$ cat src/rtl/memory_port_arbiter_pkg.sv
// Shared definitions for the data-memory port arbiter and the top-level memory decode.
package memory_port_arbiter_pkg;

    // Requester identifiers; also the bit index into req_valid/req_ready/resp_valid.
    localparam logic REQ_CORE  = 1'b0;
    localparam logic REQ_DEBUG = 1'b1;

    // Bit positions inside the 3-bit write-sections field.
    localparam int unsigned SECTION_BYTE0 = 0;
    localparam int unsigned SECTION_BYTE1 = 1;
    localparam int unsigned SECTION_UPPER = 2;

    typedef logic [2:0] sections_t;

    // Memory-mapped register addresses; everything outside this window is block RAM.
    localparam logic [31:0] MMIO_BASE       = 32'h8000_0000;
    localparam logic [31:0] MTIME_ADDR      = 32'h8000_0000;
    localparam logic [31:0] MTIMEH_ADDR     = 32'h8000_0004;
    localparam logic [31:0] MTIMECMP_ADDR   = 32'h8000_0008;
    localparam logic [31:0] MTIMECMPH_ADDR  = 32'h8000_000C;
    localparam logic [31:0] LED_ADDR        = 32'h8000_0010;

    // Lock FSM encoding.
    localparam logic [0:0] LOCK_UNLOCKED = 1'b0;
    localparam logic [0:0] LOCK_LOCKED   = 1'b1;

    // The requester that is not 'id'.
    function automatic logic other_req(input logic id);
        return ~id;
    endfunction

    // True when an address lands in the timer/LED register window.
    function automatic logic is_mmio_addr(input logic [31:0] addr);
        return addr[31:28] == MMIO_BASE[31:28];
    endfunction

endpackage

$ cat src/rtl/memory_port_arbiter_if.sv
// Requester-side bus of the memory port arbiter: both request channels plus grant/response.
interface memory_port_arbiter_if;
    import memory_port_arbiter_pkg::*;

    logic [1:0]  req_valid;
    logic [1:0]  req_lock;
    logic [31:0] req_address0;
    logic [31:0] req_address1;
    logic [31:0] req_write_value0;
    logic [31:0] req_write_value1;
    sections_t   req_write_sections0;
    sections_t   req_write_sections1;
    logic [1:0]  req_ready;
    logic [1:0]  resp_valid;
    logic [31:0] resp_read_value;

    // Requesters (core LSU, debug/loader) drive requests and observe grants/responses.
    modport master (
        output req_valid, req_lock,
        output req_address0, req_address1,
        output req_write_value0, req_write_value1,
        output req_write_sections0, req_write_sections1,
        input  req_ready, resp_valid, resp_read_value
    );

    // The arbiter consumes requests and produces grants/responses.
    modport slave (
        input  req_valid, req_lock,
        input  req_address0, req_address1,
        input  req_write_value0, req_write_value1,
        input  req_write_sections0, req_write_sections1,
        output req_ready, resp_valid, resp_read_value
    );

endinterface

$ cat src/rtl/memory_port_arbiter_round_robin_select.sv
// Combinational grant choice for two requesters: lock owner first, then round-robin.
module memory_port_arbiter_round_robin_select
    import memory_port_arbiter_pkg::*;
(
    input  logic [1:0] valid_i,
    input  logic       last_grant_i,
    input  logic       lock_active_i,
    input  logic       lock_owner_i,
    input  logic       limit_hit_i,
    output logic [1:0] grant_o
);

    logic [1:0] owner_onehot;
    logic [1:0] other_onehot;

    assign owner_onehot = lock_owner_i ? 2'b10 : 2'b01;
    assign other_onehot = other_req(lock_owner_i) ? 2'b10 : 2'b01;

    // Pick at most one requester; limit_hit already implies the other requester is valid.
    always_comb begin
        grant_o = 2'b00;
        if (lock_active_i && valid_i[lock_owner_i] && !limit_hit_i) begin
            grant_o = owner_onehot;
        end else if (limit_hit_i) begin
            grant_o = other_onehot;
        end else begin
            unique case (valid_i)
                2'b01:   grant_o = 2'b01;
                2'b10:   grant_o = 2'b10;
                2'b11:   grant_o = last_grant_i ? 2'b01 : 2'b10;
                default: grant_o = 2'b00;
            endcase
        end
    end

endmodule

$ cat src/rtl/memory_port_arbiter.sv
// Two-requester arbiter for the single data-memory port, with bounded lock and
// one-cycle registered response.
module memory_port_arbiter
    import memory_port_arbiter_pkg::*;
#(
    parameter int unsigned MAX_LOCK_BEATS = 4,
    parameter logic [31:0] IDLE_ADDRESS   = 32'h0000_0000
) (
    input  logic                   clk24,
    input  logic                   reset_n,
    memory_port_arbiter_if.slave   bus,
    output logic [31:0]            memory_address,
    output logic [31:0]            memory_write_value,
    output sections_t              memory_write_sections,
    input  logic [31:0]            memory_read_value
);

    localparam logic [3:0] MaxBeats = 4'(MAX_LOCK_BEATS);

    logic       last_grant_q, last_grant_d;
    logic [0:0] lock_state_q, lock_state_d;
    logic       lock_owner_q, lock_owner_d;
    logic [3:0] lock_count_q, lock_count_d;
    logic       pending_valid_q, pending_valid_d;
    logic       pending_id_q, pending_id_d;

    logic       lock_active;
    logic       limit_hit;
    logic [1:0] grant;
    logic       any_transfer;
    logic       grant_id;

    assign lock_active = (lock_state_q == LOCK_LOCKED);

    // Owner has used its full budget while the other side is waiting.
    assign limit_hit = lock_active && (lock_count_q == MaxBeats)
                       && bus.req_valid[other_req(lock_owner_q)];

    memory_port_arbiter_round_robin_select u_round_robin_select (
        .valid_i       (bus.req_valid),
        .last_grant_i  (last_grant_q),
        .lock_active_i (lock_active),
        .lock_owner_i  (lock_owner_q),
        .limit_hit_i   (limit_hit),
        .grant_o       (grant)
    );

    // Grant is only ever raised for a valid requester, so any grant is a transfer.
    assign bus.req_ready = grant;
    assign any_transfer  = |grant;
    assign grant_id      = grant[1];

    // Route the granted request downstream; park on a RAM address when idle so no
    // timer register ever sees a spurious access.
    always_comb begin
        memory_address        = IDLE_ADDRESS;
        memory_write_value    = 32'h0;
        memory_write_sections = '0;
        unique case (grant)
            2'b01: begin
                memory_address        = bus.req_address0;
                memory_write_value    = bus.req_write_value0;
                memory_write_sections = bus.req_write_sections0;
            end
            2'b10: begin
                memory_address        = bus.req_address1;
                memory_write_value    = bus.req_write_value1;
                memory_write_sections = bus.req_write_sections1;
            end
            default: ;
        endcase
    end

    // Round-robin pointer and pending-response bookkeeping.
    always_comb begin
        last_grant_d    = any_transfer ? grant_id : last_grant_q;
        pending_valid_d = any_transfer;
        pending_id_d    = any_transfer ? grant_id : pending_id_q;
    end

    // Lock FSM: a locked owner keeps the port until it drops valid/lock or is starved out.
    always_comb begin
        lock_state_d = lock_state_q;
        lock_owner_d = lock_owner_q;
        lock_count_d = lock_count_q;
        case (lock_state_q)
            LOCK_UNLOCKED: begin
                if (any_transfer && bus.req_lock[grant_id]) begin
                    lock_state_d = LOCK_LOCKED;
                    lock_owner_d = grant_id;
                    lock_count_d = 4'd1;
                end
            end
            LOCK_LOCKED: begin
                if (!bus.req_valid[lock_owner_q] || limit_hit) begin
                    lock_state_d = LOCK_UNLOCKED;
                    lock_count_d = 4'd0;
                end else if (bus.req_lock[lock_owner_q]) begin
                    // Owner is granted here; count saturates so a later waiter trips the limit.
                    if (lock_count_q != MaxBeats) begin
                        lock_count_d = lock_count_q + 4'd1;
                    end
                end else begin
                    lock_state_d = LOCK_UNLOCKED;
                    lock_count_d = 4'd0;
                end
            end
            default: begin
                lock_state_d = LOCK_UNLOCKED;
                lock_count_d = 4'd0;
            end
        endcase
    end

    // State registers; reset drops any response still in flight.
    always_ff @(posedge clk24 or negedge reset_n) begin
        if (!reset_n) begin
            last_grant_q    <= REQ_DEBUG;
            lock_state_q    <= LOCK_UNLOCKED;
            lock_owner_q    <= REQ_CORE;
            lock_count_q    <= 4'd0;
            pending_valid_q <= 1'b0;
            pending_id_q    <= REQ_CORE;
        end else begin
            last_grant_q    <= last_grant_d;
            lock_state_q    <= lock_state_d;
            lock_owner_q    <= lock_owner_d;
            lock_count_q    <= lock_count_d;
            pending_valid_q <= pending_valid_d;
            pending_id_q    <= pending_id_d;
        end
    end

    // Response pulse for the requester granted last cycle; read data is a passthrough.
    always_comb begin
        bus.resp_valid = 2'b00;
        if (pending_valid_q) begin
            bus.resp_valid = pending_id_q ? 2'b10 : 2'b01;
        end
    end

    assign bus.resp_read_value = memory_read_value;

endmodule

$ cat src/flat_wrapper.sv
// flat-port wrapper written by rule: the top's interface ports become plain ports
module memory_port_arbiter_flat import memory_port_arbiter_pkg::*;
#(
    parameter int unsigned MAX_LOCK_BEATS = 4,
    parameter logic [31:0] IDLE_ADDRESS   = 32'h0000_0000
)
  (clk24, reset_n, memory_address, memory_write_value, memory_write_sections, memory_read_value, bus_req_valid, bus_req_lock, bus_req_address0, bus_req_address1, bus_req_write_value0, bus_req_write_value1, bus_req_write_sections0, bus_req_write_sections1, bus_req_ready, bus_resp_valid, bus_resp_read_value);
  memory_port_arbiter_if bus_i ();
  input  logic clk24;
  input  logic reset_n;
  output logic [31:0] memory_address;
  output logic [31:0] memory_write_value;
  output sections_t memory_write_sections;
  input  logic [31:0] memory_read_value;
  input wire logic [$bits(bus_i.req_valid)-1:0] bus_req_valid;
  input wire logic [$bits(bus_i.req_lock)-1:0] bus_req_lock;
  input wire logic [$bits(bus_i.req_address0)-1:0] bus_req_address0;
  input wire logic [$bits(bus_i.req_address1)-1:0] bus_req_address1;
  input wire logic [$bits(bus_i.req_write_value0)-1:0] bus_req_write_value0;
  input wire logic [$bits(bus_i.req_write_value1)-1:0] bus_req_write_value1;
  input wire logic [$bits(bus_i.req_write_sections0)-1:0] bus_req_write_sections0;
  input wire logic [$bits(bus_i.req_write_sections1)-1:0] bus_req_write_sections1;
  output wire logic [$bits(bus_i.req_ready)-1:0] bus_req_ready;
  output wire logic [$bits(bus_i.resp_valid)-1:0] bus_resp_valid;
  output wire logic [$bits(bus_i.resp_read_value)-1:0] bus_resp_read_value;
  assign bus_i.req_valid = bus_req_valid;
  assign bus_i.req_lock = bus_req_lock;
  assign bus_i.req_address0 = bus_req_address0;
  assign bus_i.req_address1 = bus_req_address1;
  assign bus_i.req_write_value0 = bus_req_write_value0;
  assign bus_i.req_write_value1 = bus_req_write_value1;
  assign bus_i.req_write_sections0 = bus_req_write_sections0;
  assign bus_i.req_write_sections1 = bus_req_write_sections1;
  assign bus_req_ready = bus_i.req_ready;
  assign bus_resp_valid = bus_i.resp_valid;
  assign bus_resp_read_value = bus_i.resp_read_value;
  memory_port_arbiter #(.MAX_LOCK_BEATS(MAX_LOCK_BEATS), .IDLE_ADDRESS(IDLE_ADDRESS)) u_core (.clk24(clk24), .reset_n(reset_n), .bus(bus_i), .memory_address(memory_address), .memory_write_value(memory_write_value), .memory_write_sections(memory_write_sections), .memory_read_value(memory_read_value));
endmodule
$ cat config.mk
export PLATFORM = asap7
export DESIGN_NAME = memory_port_arbiter_flat
export DESIGN_NICKNAME = d
export VERILOG_FILES = /design/src/rtl/memory_port_arbiter_pkg.sv /design/src/rtl/memory_port_arbiter_if.sv /design/src/rtl/memory_port_arbiter_round_robin_select.sv /design/src/rtl/memory_port_arbiter.sv /design/src/flat_wrapper.sv
export SDC_FILE = /design/constraint.sdc
export NUM_CORES = 1
export LEC_CHECK = 0
export ABC_AREA = 0
export ABC_CLOCK_PERIOD_IN_PS = 630
export BUFFER_PORTS_ARGS = -buffer_cell BUFx2_ASAP7_75t_R
export CORE_ASPECT_RATIO = 0.9
export CORE_MARGIN = 1.5
export CORE_UTILIZATION = 34
export CORNER = BC
export CTS_CLUSTER_SIZE = 28
export DETAILED_ROUTE_END_ITERATION = 8
export PLACE_DENSITY = 0.89
export SYNTH_ARGS = -nofsm -noshare
export SYNTH_HDL_FRONTEND = slang
export SYNTH_SLANG_ARGS = --single-unit
$ cat constraint.sdc
# times in ps, capacitances in fF
create_clock -name clk24 -period 630 [get_ports clk24]
set_clock_uncertainty 5 [all_clocks]
set_input_delay 31.5 -clock clk24 [delete_from_list [all_inputs] [get_ports clk24]]
set_output_delay 31.5 -clock clk24 [all_outputs]
set_load 0.5 [all_outputs]
* After elaboration in Yosys (flattened, before gate mapping)
Index checks and enable logic that the tools add are counted.
Word-level totals: bits in registers 9, latch bits 0, bits in writable memories 0, memory bits (read-only) 0, bits of input ports 172, output and inout port bits 103, logic and storage cells 60, memories 0
Cells by class: add/subtract/negate cells 1, multipliers 0, divide/modulo/power cells 0, $lt $le $gt $ge 3, equal/unequal tests 9, shift-type cells 0, muxes and demuxes 28, bitwise operators 2, reduce and logical (&&, ||, !) cells 11
Operators with widths (number):
- case mux 32 bit (2 select lines) | 2
- two-way mux 4 bit | 4
- two-way mux 2 bit | 7
- two-way mux 1 bit | 11
- case mux 4 bit (2 select lines) | 1
- == test 2 bit, second input constant | 3
- less-than comparator 1 x 2 -> 1 bit, second input constant | 3
- case mux 2 bit (3 select lines) | 1
- case mux 3 bit (2 select lines) | 1
- logical AND 1 bit | 5
- adder 4 x 1 -> 4 bit, second input constant | 1
- == test 2 x 1 -> 1 bit, second input constant | 2
- == test 4 x 3 -> 1 bit, second input constant | 1
- inequality test 4 x 3 -> 1 bit, second input constant | 1
- inequality test 4 bit, second input constant | 1
- AND reduction 2 bit | 2
- logical NOT 1 bit | 2
- inequality test 2 x 1 -> 1 bit, second input constant | 1
- inverter 1 bit | 2
- case mux 1 bit (2 select lines) | 1
- OR reduction 2 bit | 1
- logical OR 1 bit | 1

* Logic depth before layout (Yosys ltp)
Gate-level depths: netlist (run 1).
depth in word-level cells 12, depth in mapped cells 8, depth with buffers taken out 5

* Hierarchy
A second synthesis (run 1) with hierarchy kept.
Unflattened totals: cell total of the unflattened synthesis 190, area total of the unflattened synthesis 21.928 um2
Modules (own cells, without submodules):
- memory_port_arbiter | times used 1, cells each 174, area an instance 20.499 um2, seq. area each 3.412 um2
- memory_port_arbiter_round_robin_select | times used 1, cells each 16, area an instance 1.429 um2, seq. area each 0.000 um2

* Worst setup path before layout (run 1)
OpenSTA, ideal clock, no wires.
path type reg2out, from register u_core.lock_count_q[1], to output memory_write_value[10], data arrival time 198.2 ps, required time 593.5 ps, path slack 395.3 ps, cell stages (with the launch flop) 7, path buffers 1, path through DFFASRHQNx1 -> INVx1 -> OR5x1 -> AO22x2 -> OA21x2 -> BUFx2 -> AO22x2
Between the ends: word-level cells in the longest chain between the ends 8, elaborated cells on any way between the ends 10, those cells by class eq/ne (3); mux (3); reduce/logical (4)
RTL lines:
- start, declared | RTL line memory_port_arbiter.sv:23 | logic [3:0] lock_count_q, lock_count_d;
- start signal, assigned | RTL line memory_port_arbiter.sv:128 | lock_count_q <= lock_count_d;
- == test 4 x 3 -> 1 bit * | RTL line memory_port_arbiter.sv:36 | assign limit_hit = lock_active && (lock_count_q == MaxBeats)
- logical AND 1 bit * | RTL line memory_port_arbiter.sv:36
- logical AND 1 bit * | RTL line memory_port_arbiter.sv:37 | && bus.req_valid[other_req(lock_owner_q)];
- logical NOT 1 bit | RTL line memory_port_arbiter_round_robin_select.sv:22 | if (lock_active_i && valid_i[lock_owner_i] && !limit_hit_i) begin
- logical AND 1 bit | RTL line memory_port_arbiter_round_robin_select.sv:22
- two-way mux 2 bit * | RTL line memory_port_arbiter_round_robin_select.sv:22
- == test 2 bit or == test 2 x 1 -> 1 bit (tied branches) | RTL line memory_port_arbiter.sv:59 | unique case (grant)
- case mux 32 bit (2 select lines) * | RTL line memory_port_arbiter.sv:59
- end, declared | RTL line flat_wrapper.sv:12 | output logic [31:0] memory_write_value;
Mark *: on every way between the ends. The rest lies on a longest branch, timed or not.

* Worst setup path in the final report (run 1)
from register u_core.lock_state_q, in the netlist u_core.lock_active, to output memory_address[10]
Between the ends: word-level cells in the longest chain between the ends 7, elaborated cells on any way between the ends 10, those cells by class eq/ne (2); mux (3); reduce/logical (5)
RTL lines:
- start, declared | RTL line memory_port_arbiter.sv:21 | logic [0:0] lock_state_q, lock_state_d;
- start signal, assigned | RTL line memory_port_arbiter.sv:126 | lock_state_q <= lock_state_d;
- logical AND 1 bit | RTL line memory_port_arbiter.sv:36
- logical AND 1 bit | RTL line memory_port_arbiter.sv:37
- logical NOT 1 bit | RTL line memory_port_arbiter_round_robin_select.sv:22
- logical AND 1 bit | RTL line memory_port_arbiter_round_robin_select.sv:22
- two-way mux 2 bit * | RTL line memory_port_arbiter_round_robin_select.sv:22
- == test 2 bit or == test 2 x 1 -> 1 bit (tied branches) | RTL line memory_port_arbiter.sv:59
- case mux 32 bit (2 select lines) * | RTL line memory_port_arbiter.sv:59
- end, declared | RTL line flat_wrapper.sv:11 | output logic [31:0] memory_address;
Marks and branches as above.

==> flow_metrics.env, run 1 <==
export IMPL_synth_area_leaders="AO22x1, DFFASRHQNx1, BUFx2"
export IMPL_wl_per_cell_um=2.74
export IMPL_cts_tree="done"
export IMPL_post_route_min_period_ps=353
export IMPL_numCtsBuffers=3
export IMPL_io_buffers=210
export IMPL_die_area_um2=122
export IMPL_grt_pass1_wl_um=1590
export IMPL_crit_type="flop to output pin"
export IMPL_grt_pass1_vias=2681
export IMPL_avgSynthCellArea_um2=0.120
export IMPL_via_per_inst=6.72
export IMPL_register_area_um2=3.41
export IMPL_coreArea_um2=61.4
export IMPL_worst_setup_path_end_kind="output pin"
export IMPL_nFillCells=344
export IMPL_start_util=0.356
export IMPL_ir_worst_vdd_mv=1.38
export IMPL_setup_viol=0
export IMPL_multiInputGateArea_um2=14.1
export IMPL_initialDrtViolationCount=70
export IMPL_ys_ff_latch=9
export IMPL_crit_arrival_ps=316
export IMPL_areaGrowthSynthToFinish_pct=65.3
export IMPL_nets=533
export IMPL_cts_sinks=9
export IMPL_maxCapViolCount=0
export IMPL_fin_ws_ps=277
export IMPL_pre_cts_ws_ps=318
export IMPL_slew_headroom=0.472
export IMPL_slew_violations=0
export IMPL_worst_pin_slew_ps=169
export IMPL_r2r_start="u_core.lock_active"
export IMPL_die_x_um=11.5
export IMPL_power_density_nw_per_um2=5510
export IMPL_htreeDepth=1
export IMPL_num_rows=27
export IMPL_worstPathMaxFanout=71
export IMPL_yosysWarnings=1
export IMPL_fmax_mhz=2830
export IMPL_netlist_area_um2=21.9
export IMPL_worstRegToRegCells=5
export IMPL_synth_top_area_share=0.396
export IMPL_wl_um=1140
export IMPL_hp_class="primary input to async pin"
export IMPL_ys_seq_area_frac=0.156
export IMPL_ant_nets=0
export IMPL_insertedDiodeCount=0
export IMPL_grt_ovfl_total=0
export IMPL_worstPathRequired_ps=594
export IMPL_rrSetupSlack_ps=342
export IMPL_synth_top_cell_by_area="AO22x1"
export IMPL_synth_most_common_cell="AO22x1"
export IMPL_post_route_drc_count=0
export IMPL_hold_violations=0
export IMPL_fin_tns_setup_ps=0
export IMPL_cts_path_max_buffers=2
export IMPL_firstDrtPassIters=4
export IMPL_drive_above_1_share=0.667
export IMPL_ys_flop_type="DFFASRHQNx1"
export IMPL_leakage_nw=17.2
export IMPL_crit_path_start_kind="flop"
export IMPL_vias=2783
export IMPL_rsz0062_at_grt="false"
export IMPL_dp_hpwl_um=1020
export IMPL_r2r_end="u_core.last_grant_q"
export IMPL_root_buffer="BUFx2"
export IMPL_final_period_utilization=0.560
export IMPL_ios=275
export IMPL_die_h_um=10.6
export IMPL_synthArstFlopShare=1.00
export IMPL_status="finished, final reports clean"
export IMPL_place_congestion=0.642
export IMPL_grt_usage=0.106
export IMPL_postCtsSetupRepairBufs=0
export IMPL_clock_latency_ps=28
export IMPL_synth_common_cells="AO22x1, BUFx2, INVx1"
export IMPL_synth_cell_types=29
export IMPL_grt_start_max_net_pins=72
export IMPL_synth_cells=183
export IMPL_cts_clk_slew_worst_paths_ps=13
## power breakdown
| part | total [mW] | internal, mW | switching [mW] |
|---|---|---|---|
| Sequential | 0.0365 | 0.0262 | 0.0104 |
| Clock | 0.0157 | 0.00839 | 0.00735 |
| Combinational | 0.147 | 0.0875 | 0.0594 |
| Total | 0.199 | 0.122 | 0.0772 |
## area by class of cell
type / instances / area share
tap: 54 / 0.0436
clock buffer: 4 / 0.00807
inverter: 11 / 0.0133
tie: 9 / 0.0109
multi-input combinational: 114 / 0.390
timing repair buffer: 213 / 0.440
sequential: 9 / 0.0944
## layer usage
metal  part of all wire  wire length (um)  GRT usage
M2                 0.23               266      0.148
M3                 0.40               451      0.193
M4                 0.22               245      0.114
M5                 0.14               158     0.0675
M6                0.012                14     0.0154
M7                    0                 0          0
## worst max-delay path, stage by stage (launching register included)
cell and delay [ps]:
DFFASRHQNx1 66, OR5x1 49, AO22x2 30, OA21x2 49, AO22x1 45, BUFx2 15
## layout by cell type (no fill, tap or decap)
| master | n |
|---|---|
| OR4x1 | 2 |
| BUFx12f | 2 |
| AO21x1 | 5 |
| INVx1 | 11 |
| OR3x1 | 1 |
| AOI211x1 | 1 |
| BUFx2 | 215 |
| AO221x1 | 1 |
| AO22x2 | 2 |
| AND3x1 | 3 |
| XNOR2x2 | 2 |
| DFFASRHQNx1 | 9 |
| AO22x1 | 66 |
| AOI221x1 | 1 |
| OR2x2 | 3 |
| OA221x2 | 1 |
| AO211x2 | 2 |
| AND2x2 | 8 |
| NOR2x1 | 5 |
| OR5x1 | 1 |
| AO32x1 | 2 |
| NAND2x1 | 1 |
| AOI21x1 | 1 |
| AND4x1 | 1 |
| TIEHIx1 | 9 |
| OA21x2 | 3 |
| OA211x2 | 2 |
## how the worst max path moves through the flow
stage,startpoint,end,depth (start not counted)
after global routing,u_core.lock_active,memory_address[10],5
after floorplan,u_core.lock_count_q[1],memory_write_value[10],6
after detailed placement,u_core.lock_active,memory_write_value[6],6
final,u_core.lock_active,memory_address[10],5
after global placement,u_core.lock_active,memory_write_value[6],5
after CTS,u_core.lock_active,memory_write_value[6],6
## per-stage QoR
step	hold WS, ps	std cells	utilization	power [mW]	cell area (um^2)
2_1_floorplan	0.708	191	-	0.125	22.2
3_3_place_gp	31.3	407	0.574	0.179	35.3
3_5_place_dp	31.2	408	0.578	0.182	35.5
4_1_cts	6.48	413	0.584	0.198	35.9
5_1_grt	6.62	414	0.589	0.208	36.1
6_report	6.48	414	0.589	0.199	36.1
## kinds of logic (layout without fill, tap and decap cells)
group | count (synthesis) | after routing | synth area share
AND/OR/NAND/NOR | 25 | 25 | 0.103
XOR/XNOR | 2 | 2 | 0.0147
flip-flops | 9 | 9 | 0.156
buffers and inverters | 59 | 228 | 0.198
AO/OA/AOI/OAI | 87 | 87 | 0.526
other | 1 | 9 | 0.00200
## flip-flops by register name, indices dropped and copies added (netlist names)
signal and count:
u_core.lock_active 1, u_core.last_grant_q 1, u_core.lock_owner_q 1, u_core.lock_count_q 4
u_core.pending_id_q 1, u_core.pending_valid_q 1
## what timing repair did
item,4_1_cts,5_1_grt
hold endpoints to repair,9,0
hold buffers,1,0
gates resized for setup,0,0
Power figures use the tool's default switching activity.
==> inputs of run 2 (changes only) <==
--- a/config.mk
+++ b/config.mk
@@ -5,16 +5,16 @@
 export SDC_FILE = /design/constraint.sdc
 export NUM_CORES = 1
 export LEC_CHECK = 0
-export ABC_AREA = 0
-export ABC_CLOCK_PERIOD_IN_PS = 630
+export ABC_AREA = 1
+export ABC_CLOCK_PERIOD_IN_PS = 320
 export BUFFER_PORTS_ARGS = -buffer_cell BUFx2_ASAP7_75t_R
 export CORE_ASPECT_RATIO = 0.9
 export CORE_MARGIN = 1.5
-export CORE_UTILIZATION = 34
+export CORE_UTILIZATION = 29
 export CORNER = BC
 export CTS_CLUSTER_SIZE = 28
 export DETAILED_ROUTE_END_ITERATION = 8
-export PLACE_DENSITY = 0.89
+export PLACE_DENSITY = 0.79
 export SYNTH_ARGS = -nofsm -noshare
 export SYNTH_HDL_FRONTEND = slang
 export SYNTH_SLANG_ARGS = --single-unit
==> constraint.sdc (replaced) <==
# times in ps, capacitances in fF
create_clock -name clk24 -period 320 [get_ports clk24]
set_clock_uncertainty 5 [all_clocks]
set_input_delay 16 -clock clk24 [delete_from_list [all_inputs] [get_ports clk24]]
set_output_delay 16 -clock clk24 [all_outputs]
set_load 0.5 [all_outputs]
==> flow_metrics.env, run 2 <==
export IMPL_initialDrtViolationCount=136
export IMPL_htreeDepth=1
export IMPL_synth_cell_types=29
export IMPL_post_route_drc_count=0
export IMPL_die_area_um2=143
export IMPL_synth_top_cell_by_area="AO32x1"
export IMPL_netlist_area_um2=23.2
export IMPL_grt_pass1_wl_um=1610
export IMPL_nFillCells=404
export IMPL_synth_common_cells="AO32x1, BUFx2, INVx1"
export IMPL_cts_path_max_buffers=2
export IMPL_insertedDiodeCount=0
export IMPL_dp_hpwl_um=945
export IMPL_violations="setup timing"
export IMPL_drt_m2_wl_um=304
export IMPL_ant_nets=0
export IMPL_cts_clk_slew_worst_paths_ps=15
export IMPL_worstRegToRegCells=12
export IMPL_firstDrtPassIters=4
export IMPL_r2r_start="u_core.lock_active"
export IMPL_yosysWarnings=1
export IMPL_areaGrowthSynthToFinish_pct=63.2
export IMPL_fin_cells=450
export IMPL_grt_pass1_vias=2949
export IMPL_root_buffer="BUFx2"
export IMPL_fmax_mhz=3110
export IMPL_grt_usage=0.0890
export IMPL_grt_start_max_net_pins=72
export IMPL_final_cell_mix="BUFx2, AO32x1, INVx1, OAI21x1, NAND2x1"
export IMPL_setup_viol=14
export IMPL_rsz0062_at_grt="false"
export IMPL_drive_above_1_share=0.628
export IMPL_wl_m3_um=432
export IMPL_crit_type="flop to output pin"
export IMPL_num_rows=30
export IMPL_r2r_end="u_core.lock_owner_q"
export IMPL_maxCapViolCount=0
export IMPL_final_area_um2=37.8
export IMPL_m4WireLength_um=231
export IMPL_ir_worst_vdd_mv=3.86
export IMPL_ys_seq_area_frac=0.147
export IMPL_cts_sinks=9
export IMPL_placed_cells_incl_taps=437
export IMPL_hold_violations=0
export IMPL_slew_headroom=0.568
export IMPL_fin_util=0.496
export IMPL_hp_class="primary input to async pin"
export IMPL_ys_ff_latch=9
export IMPL_rrSetupSlack_ps=22
export IMPL_wl_um=1130
export IMPL_largest_reg_flops=4
export IMPL_nets=563
export IMPL_clock_latency_ps=30
export IMPL_synth_most_common_cell="AO32x1"
export IMPL_worstPathRequired_ps=299
export IMPL_cts_tree="done"
export IMPL_wl_per_cell_um=2.51
export IMPL_via_per_inst=7.06
export IMPL_numCtsBuffers=3
export IMPL_synth_top_area_share=0.338
export IMPL_fin_ws_ps=-2.06
export IMPL_coreArea_um2=76.1
export IMPL_place_area_um2=36.5
export IMPL_final_common_cell="BUFx2"
export IMPL_ios=275
export IMPL_start_util=0.304
export IMPL_die_x_um=12.4
export IMPL_worst_setup_path_end_kind="output pin"
export IMPL_slew_violations=0
export IMPL_largest_register="u_core.lock_count_q"
export IMPL_worstPathMaxFanout=71
export IMPL_crit_path_start_kind="flop"
export IMPL_power_density_nw_per_um2=17100
export IMPL_status="complete, but fails checks"
export IMPL_die_h_um=11.5
export IMPL_post_route_min_period_ps=322
export IMPL_fin_hold_ws_ps=0.951
export IMPL_grt_ovfl_total=0
export IMPL_place_congestion=0.591
export IMPL_worst_pin_slew_ps=138
export IMPL_synth_area_leaders="AO32x1, BUFx2, DFFASRHQNx1"
export IMPL_crit_arrival_ps=301
export IMPL_synth_cells=212
export IMPL_cp_startpoint="u_core.lock_active"
export IMPL_leakage_nw=19.5
export IMPL_top_layer="M6"
export IMPL_io_buffers=210
export IMPL_avgSynthCellArea_um2=0.109
export IMPL_ys_flop_type="DFFASRHQNx1"
export IMPL_synthArstFlopShare=1.00
export IMPL_vias=3179
export IMPL_final_period_utilization=1.01
run 2: cell types whose count changed after synthesis, sizes merged, moves of 4 or more:
cell,before,now
NAND2,1,16
BUF,48,55
AO22,68,0
AOI21,1,5
NOR2,5,10
OAI21,0,13
INV,11,19
AO32,2,67
run 2: logic make-up after synthesis:
group	Yosys count	synth area share
AND/OR/NAND/NOR	35	0.157
buffers and inverters	74	0.225
flip-flops	9	0.147
other	1	0.00189
AO/OA/AOI/OAI	92	0.462
XOR/XNOR	1	0.00693
run 2: worst max-delay path by stage:
stage | to | cells after the start | slack (ps)
5_1_grt | memory_write_value[3] | 9 | 6
3_3_place_gp | u_core.lock_count_q[1] | 10 | 44
2_1_floorplan | u_core.lock_count_q[1] | 11 | 92
6_report | memory_write_value[24] | 9 | -2
4_1_cts | memory_write_value[15] | 7 | 1
3_5_place_dp | u_core.lock_count_q[3] | 10 | 36
run 2: layout make-up:
cell class                      count  area (um^2)  share of cell area
Clock buffer                        4        0.452              0.0120
Inverter                           19        0.933              0.0247
Multi-Input combinational cell    128         14.5               0.383
Sequential cell                     9         3.41              0.0903
Tap cell                           60         1.75              0.0463
Tie cell                            9        0.394              0.0104
Timing Repair Buffer              221         16.4               0.433
run 2: worst max-delay path, cell delays in order (launching register included):
cell         delay, ps
DFFASRHQNx1         60
NOR2x2              11
NAND2x1             14
NOR2x2              15
AOI21x1             26
NAND2x1             12
OAI21x1             17
INVx5               24
AO32x1              45
BUFx2               14
run 2: per-stage QoR:
step	setup TNS (ps)	power [mW]	worst slack, ps
after floorplan	0	0.403	92.4
after global placement	0	0.569	44.1
after detailed placement	0	0.575	36.5
after CTS	0	0.627	1.39
after global routing	0	0.674	6.17
final	-12.4	0.647	-2.06
run 2: power by group:
| part | switching [mW] | internal (mW) |
|---|---|---|
| clock network | 0.0168 | 0.0335 |
| registers | 0.0184 | 0.0564 |
| logic | 0.245 | 0.276 |
run 2: timing repair:
item                                    in CTS  in global routing
endpoints found under the setup margin       0                 50
setup buffers                                0                  7
hold endpoints to repair                     9                  0
gates resized for setup                      0                  1
hold buffers                                 2                  0
run 2: layer usage:
metal	vias up	global-route usage
M7	-	0
M1	1141	-
M5	24	0.0638
M4	137	0.0698
M6	0	0.0149
M3	369	0.146
M2	1508	0.157
==> inputs of run 3 (changes only) <==
--- a/config.mk
+++ b/config.mk
@@ -6,7 +6,6 @@
 export NUM_CORES = 1
 export LEC_CHECK = 0
 export ABC_AREA = 1
-export ABC_CLOCK_PERIOD_IN_PS = 320
 export BUFFER_PORTS_ARGS = -buffer_cell BUFx2_ASAP7_75t_R
 export CORE_ASPECT_RATIO = 0.9
 export CORE_MARGIN = 1.5
@@ -14,6 +13,8 @@
 export CORNER = BC
 export CTS_CLUSTER_SIZE = 28
 export DETAILED_ROUTE_END_ITERATION = 8
+export GPL_ROUTABILITY_DRIVEN = 0
+export HOLD_SLACK_MARGIN = 6.0
 export PLACE_DENSITY = 0.79
 export SYNTH_ARGS = -nofsm -noshare
 export SYNTH_HDL_FRONTEND = slang
==> flow_metrics.env, run 3 (same netlist as run 2, synthesis figures left out) <==
export IMPL_status="complete, but fails checks"
export IMPL_violations="setup timing"
export IMPL_grt_ovfl_total=0
export IMPL_rrSetupSlack_ps=15
export IMPL_ir_worst_vdd_mv=3.86
export IMPL_die_area_um2=143
export IMPL_worst_pin_slew_ps=136
export IMPL_via_per_inst=7.00
export IMPL_die_h_um=11.5
export IMPL_post_route_min_period_ps=329
export IMPL_root_buffer="BUFx2"
export IMPL_cts_tree="done"
export IMPL_rsz0062_at_grt="false"
export IMPL_coreArea_um2=76.1
export IMPL_hp_class="primary input to flop"
export IMPL_grt_pass1_wl_um=1610
export IMPL_nets=564
export IMPL_slew_violations=0
export IMPL_r2r_start="u_core.lock_active"
export IMPL_leakage_nw=19.5
export IMPL_final_common_cell="BUFx2"
export IMPL_firstDrtPassIters=4
export IMPL_vias=3159
export IMPL_register_area_um2=3.41
export IMPL_r2r_end="u_core.lock_owner_q"
export IMPL_p_int_mw=0.368
export IMPL_worstPathRequired_ps=299
export IMPL_crit_type="flop to output pin"
export IMPL_die_x_um=12.4
export IMPL_fin_util=0.497
export IMPL_drive_above_1_share=0.629
export IMPL_power_density_nw_per_um2=17100
export IMPL_cts_path_max_buffers=2
export IMPL_cts_clk_slew_worst_paths_ps=15
export IMPL_cts_sinks=9
export IMPL_dp_hpwl_um=945
export IMPL_worst_setup_path_end_kind="output pin"
export IMPL_clock_latency_ps=30
export IMPL_fin_ws_ps=-8.92
export IMPL_power_switching_mw=0.281
export IMPL_nFillCells=404
export IMPL_worstRegToRegCells=12
export IMPL_ant_nets=0
export IMPL_final_cell_mix="BUFx2, AO32x1, INVx1, OAI21x1, NAND2x1"
export IMPL_largest_register="u_core.lock_count_q"
export IMPL_io_buffers=210
export IMPL_grt_start_max_net_pins=72
export IMPL_hold_violations=0
export IMPL_areaGrowthSynthToFinish_pct=63.5
export IMPL_largest_reg_flops=4
export IMPL_initialDrtViolationCount=160
export IMPL_start_util=0.304
export IMPL_p_clk_frac=0.077
export IMPL_maxCapViolCount=0
export IMPL_crit_path_start_kind="flop"
export IMPL_num_rows=30
export IMPL_multiInputGateArea_um2=14.5
export IMPL_p_sw_frac=0.433
export IMPL_slew_headroom=0.575
export IMPL_wl_um=1130
export IMPL_setup_viol=31
export IMPL_htreeDepth=1
export IMPL_wl_per_cell_um=2.50
export IMPL_p_seq_frac=0.115
export IMPL_crit_arrival_ps=308
export IMPL_grt_usage=0.0891
export IMPL_worstPathMaxFanout=71
export IMPL_fin_hold_ws_ps=8.80
export IMPL_numCtsBuffers=3
export IMPL_worstHoldStart="bus_req_valid[0]"
export IMPL_post_route_drc_count=0
export IMPL_insertedDiodeCount=0
export IMPL_hold_path_end="u_core.pending_valid_q"
export IMPL_power_frac_comb=0.807
export IMPL_grt_pass1_vias=2950
export IMPL_whs_path_depth=3
export IMPL_fmax_mhz=3040
export IMPL_ios=275
export IMPL_final_period_utilization=1.03
run 3: routing by layer:
layer	track usage	wire, um	vias up
M1	-	-	1143
M2	0.158	296	1477
M3	0.147	432	376
M4	0.0701	237	139
M5	0.0623	147	24
M6	0.0149	15	0
M7	0	0	-
run 3: worst max-delay path, cell delays in order (launching register included):
cell and delay [ps]:
DFFASRHQNx1 60, NOR2x2 11, NAND2x1 14, NOR2x2 15
AOI21x1 25, NAND2x1 12, OAI21x1 17, INVx5 22
AO32x1 47, BUFx2 14
run 3: worst max path at each step:
| stage | from | endpoint | slack [ps] |
|---|---|---|---|
| 2_1_floorplan | u_core.lock_active | u_core.lock_count_q[1] | 92 |
| 3_3_place_gp | u_core.lock_owner_q | u_core.lock_count_q[1] | 44 |
| 3_5_place_dp | u_core.lock_owner_q | u_core.lock_count_q[3] | 36 |
| 4_1_cts | u_core.lock_owner_q | memory_write_value[15] | 1 |
| 5_1_grt | u_core.lock_active | memory_write_value[3] | 6 |
| 6_report | u_core.lock_active | memory_write_value[24] | -9 |
run 3: power groups by stage:
stage	Combinational [mW]	Sequential, mW	Clock [mW]
final	0.523	0.0748	0.0501
after global routing	0.546	0.0755	0.0522
after CTS	0.492	0.0851	0.0505
after detailed placement	0.489	0.0862	0
after global placement	0.484	0.0853	0
after floorplan	0.331	0.0725	0
run 3: area by class of cell:
cell class,instances,share of cell area
clock buffer,4,0.0119
multi-input combinational,128,0.383
timing repair buffer,222,0.434
inverter,19,0.0247
tap,60,0.0462
sequential,9,0.0901
tie,9,0.0104
run 3: timing repair:
item                                    CTS  global route
resized for setup                         0             1
hold buffers                              3             0
endpoints found under the setup margin    0            50
setup buffers                             0             7
hold endpoints to repair                  9             0
run 3: metrics by stage:
| stage | setup slack (ps) | instance area, um^2 | TNS (ps) | power, mW | std cells |
|---|---|---|---|---|---|
| finish | -8.92 | 37.8 | -165 | 0.648 | 451 |
| global route | 6.17 | 37.8 | 0 | 0.674 | 451 |
| CTS | 1.39 | 37.2 | 0 | 0.627 | 444 |
| detailed placement | 36.5 | 36.5 | 0 | 0.575 | 437 |
| global placement | 44.1 | 36.5 | 0 | 0.569 | 437 |
| floorplan | 92.4 | 23.5 | 0 | 0.403 | 220 |
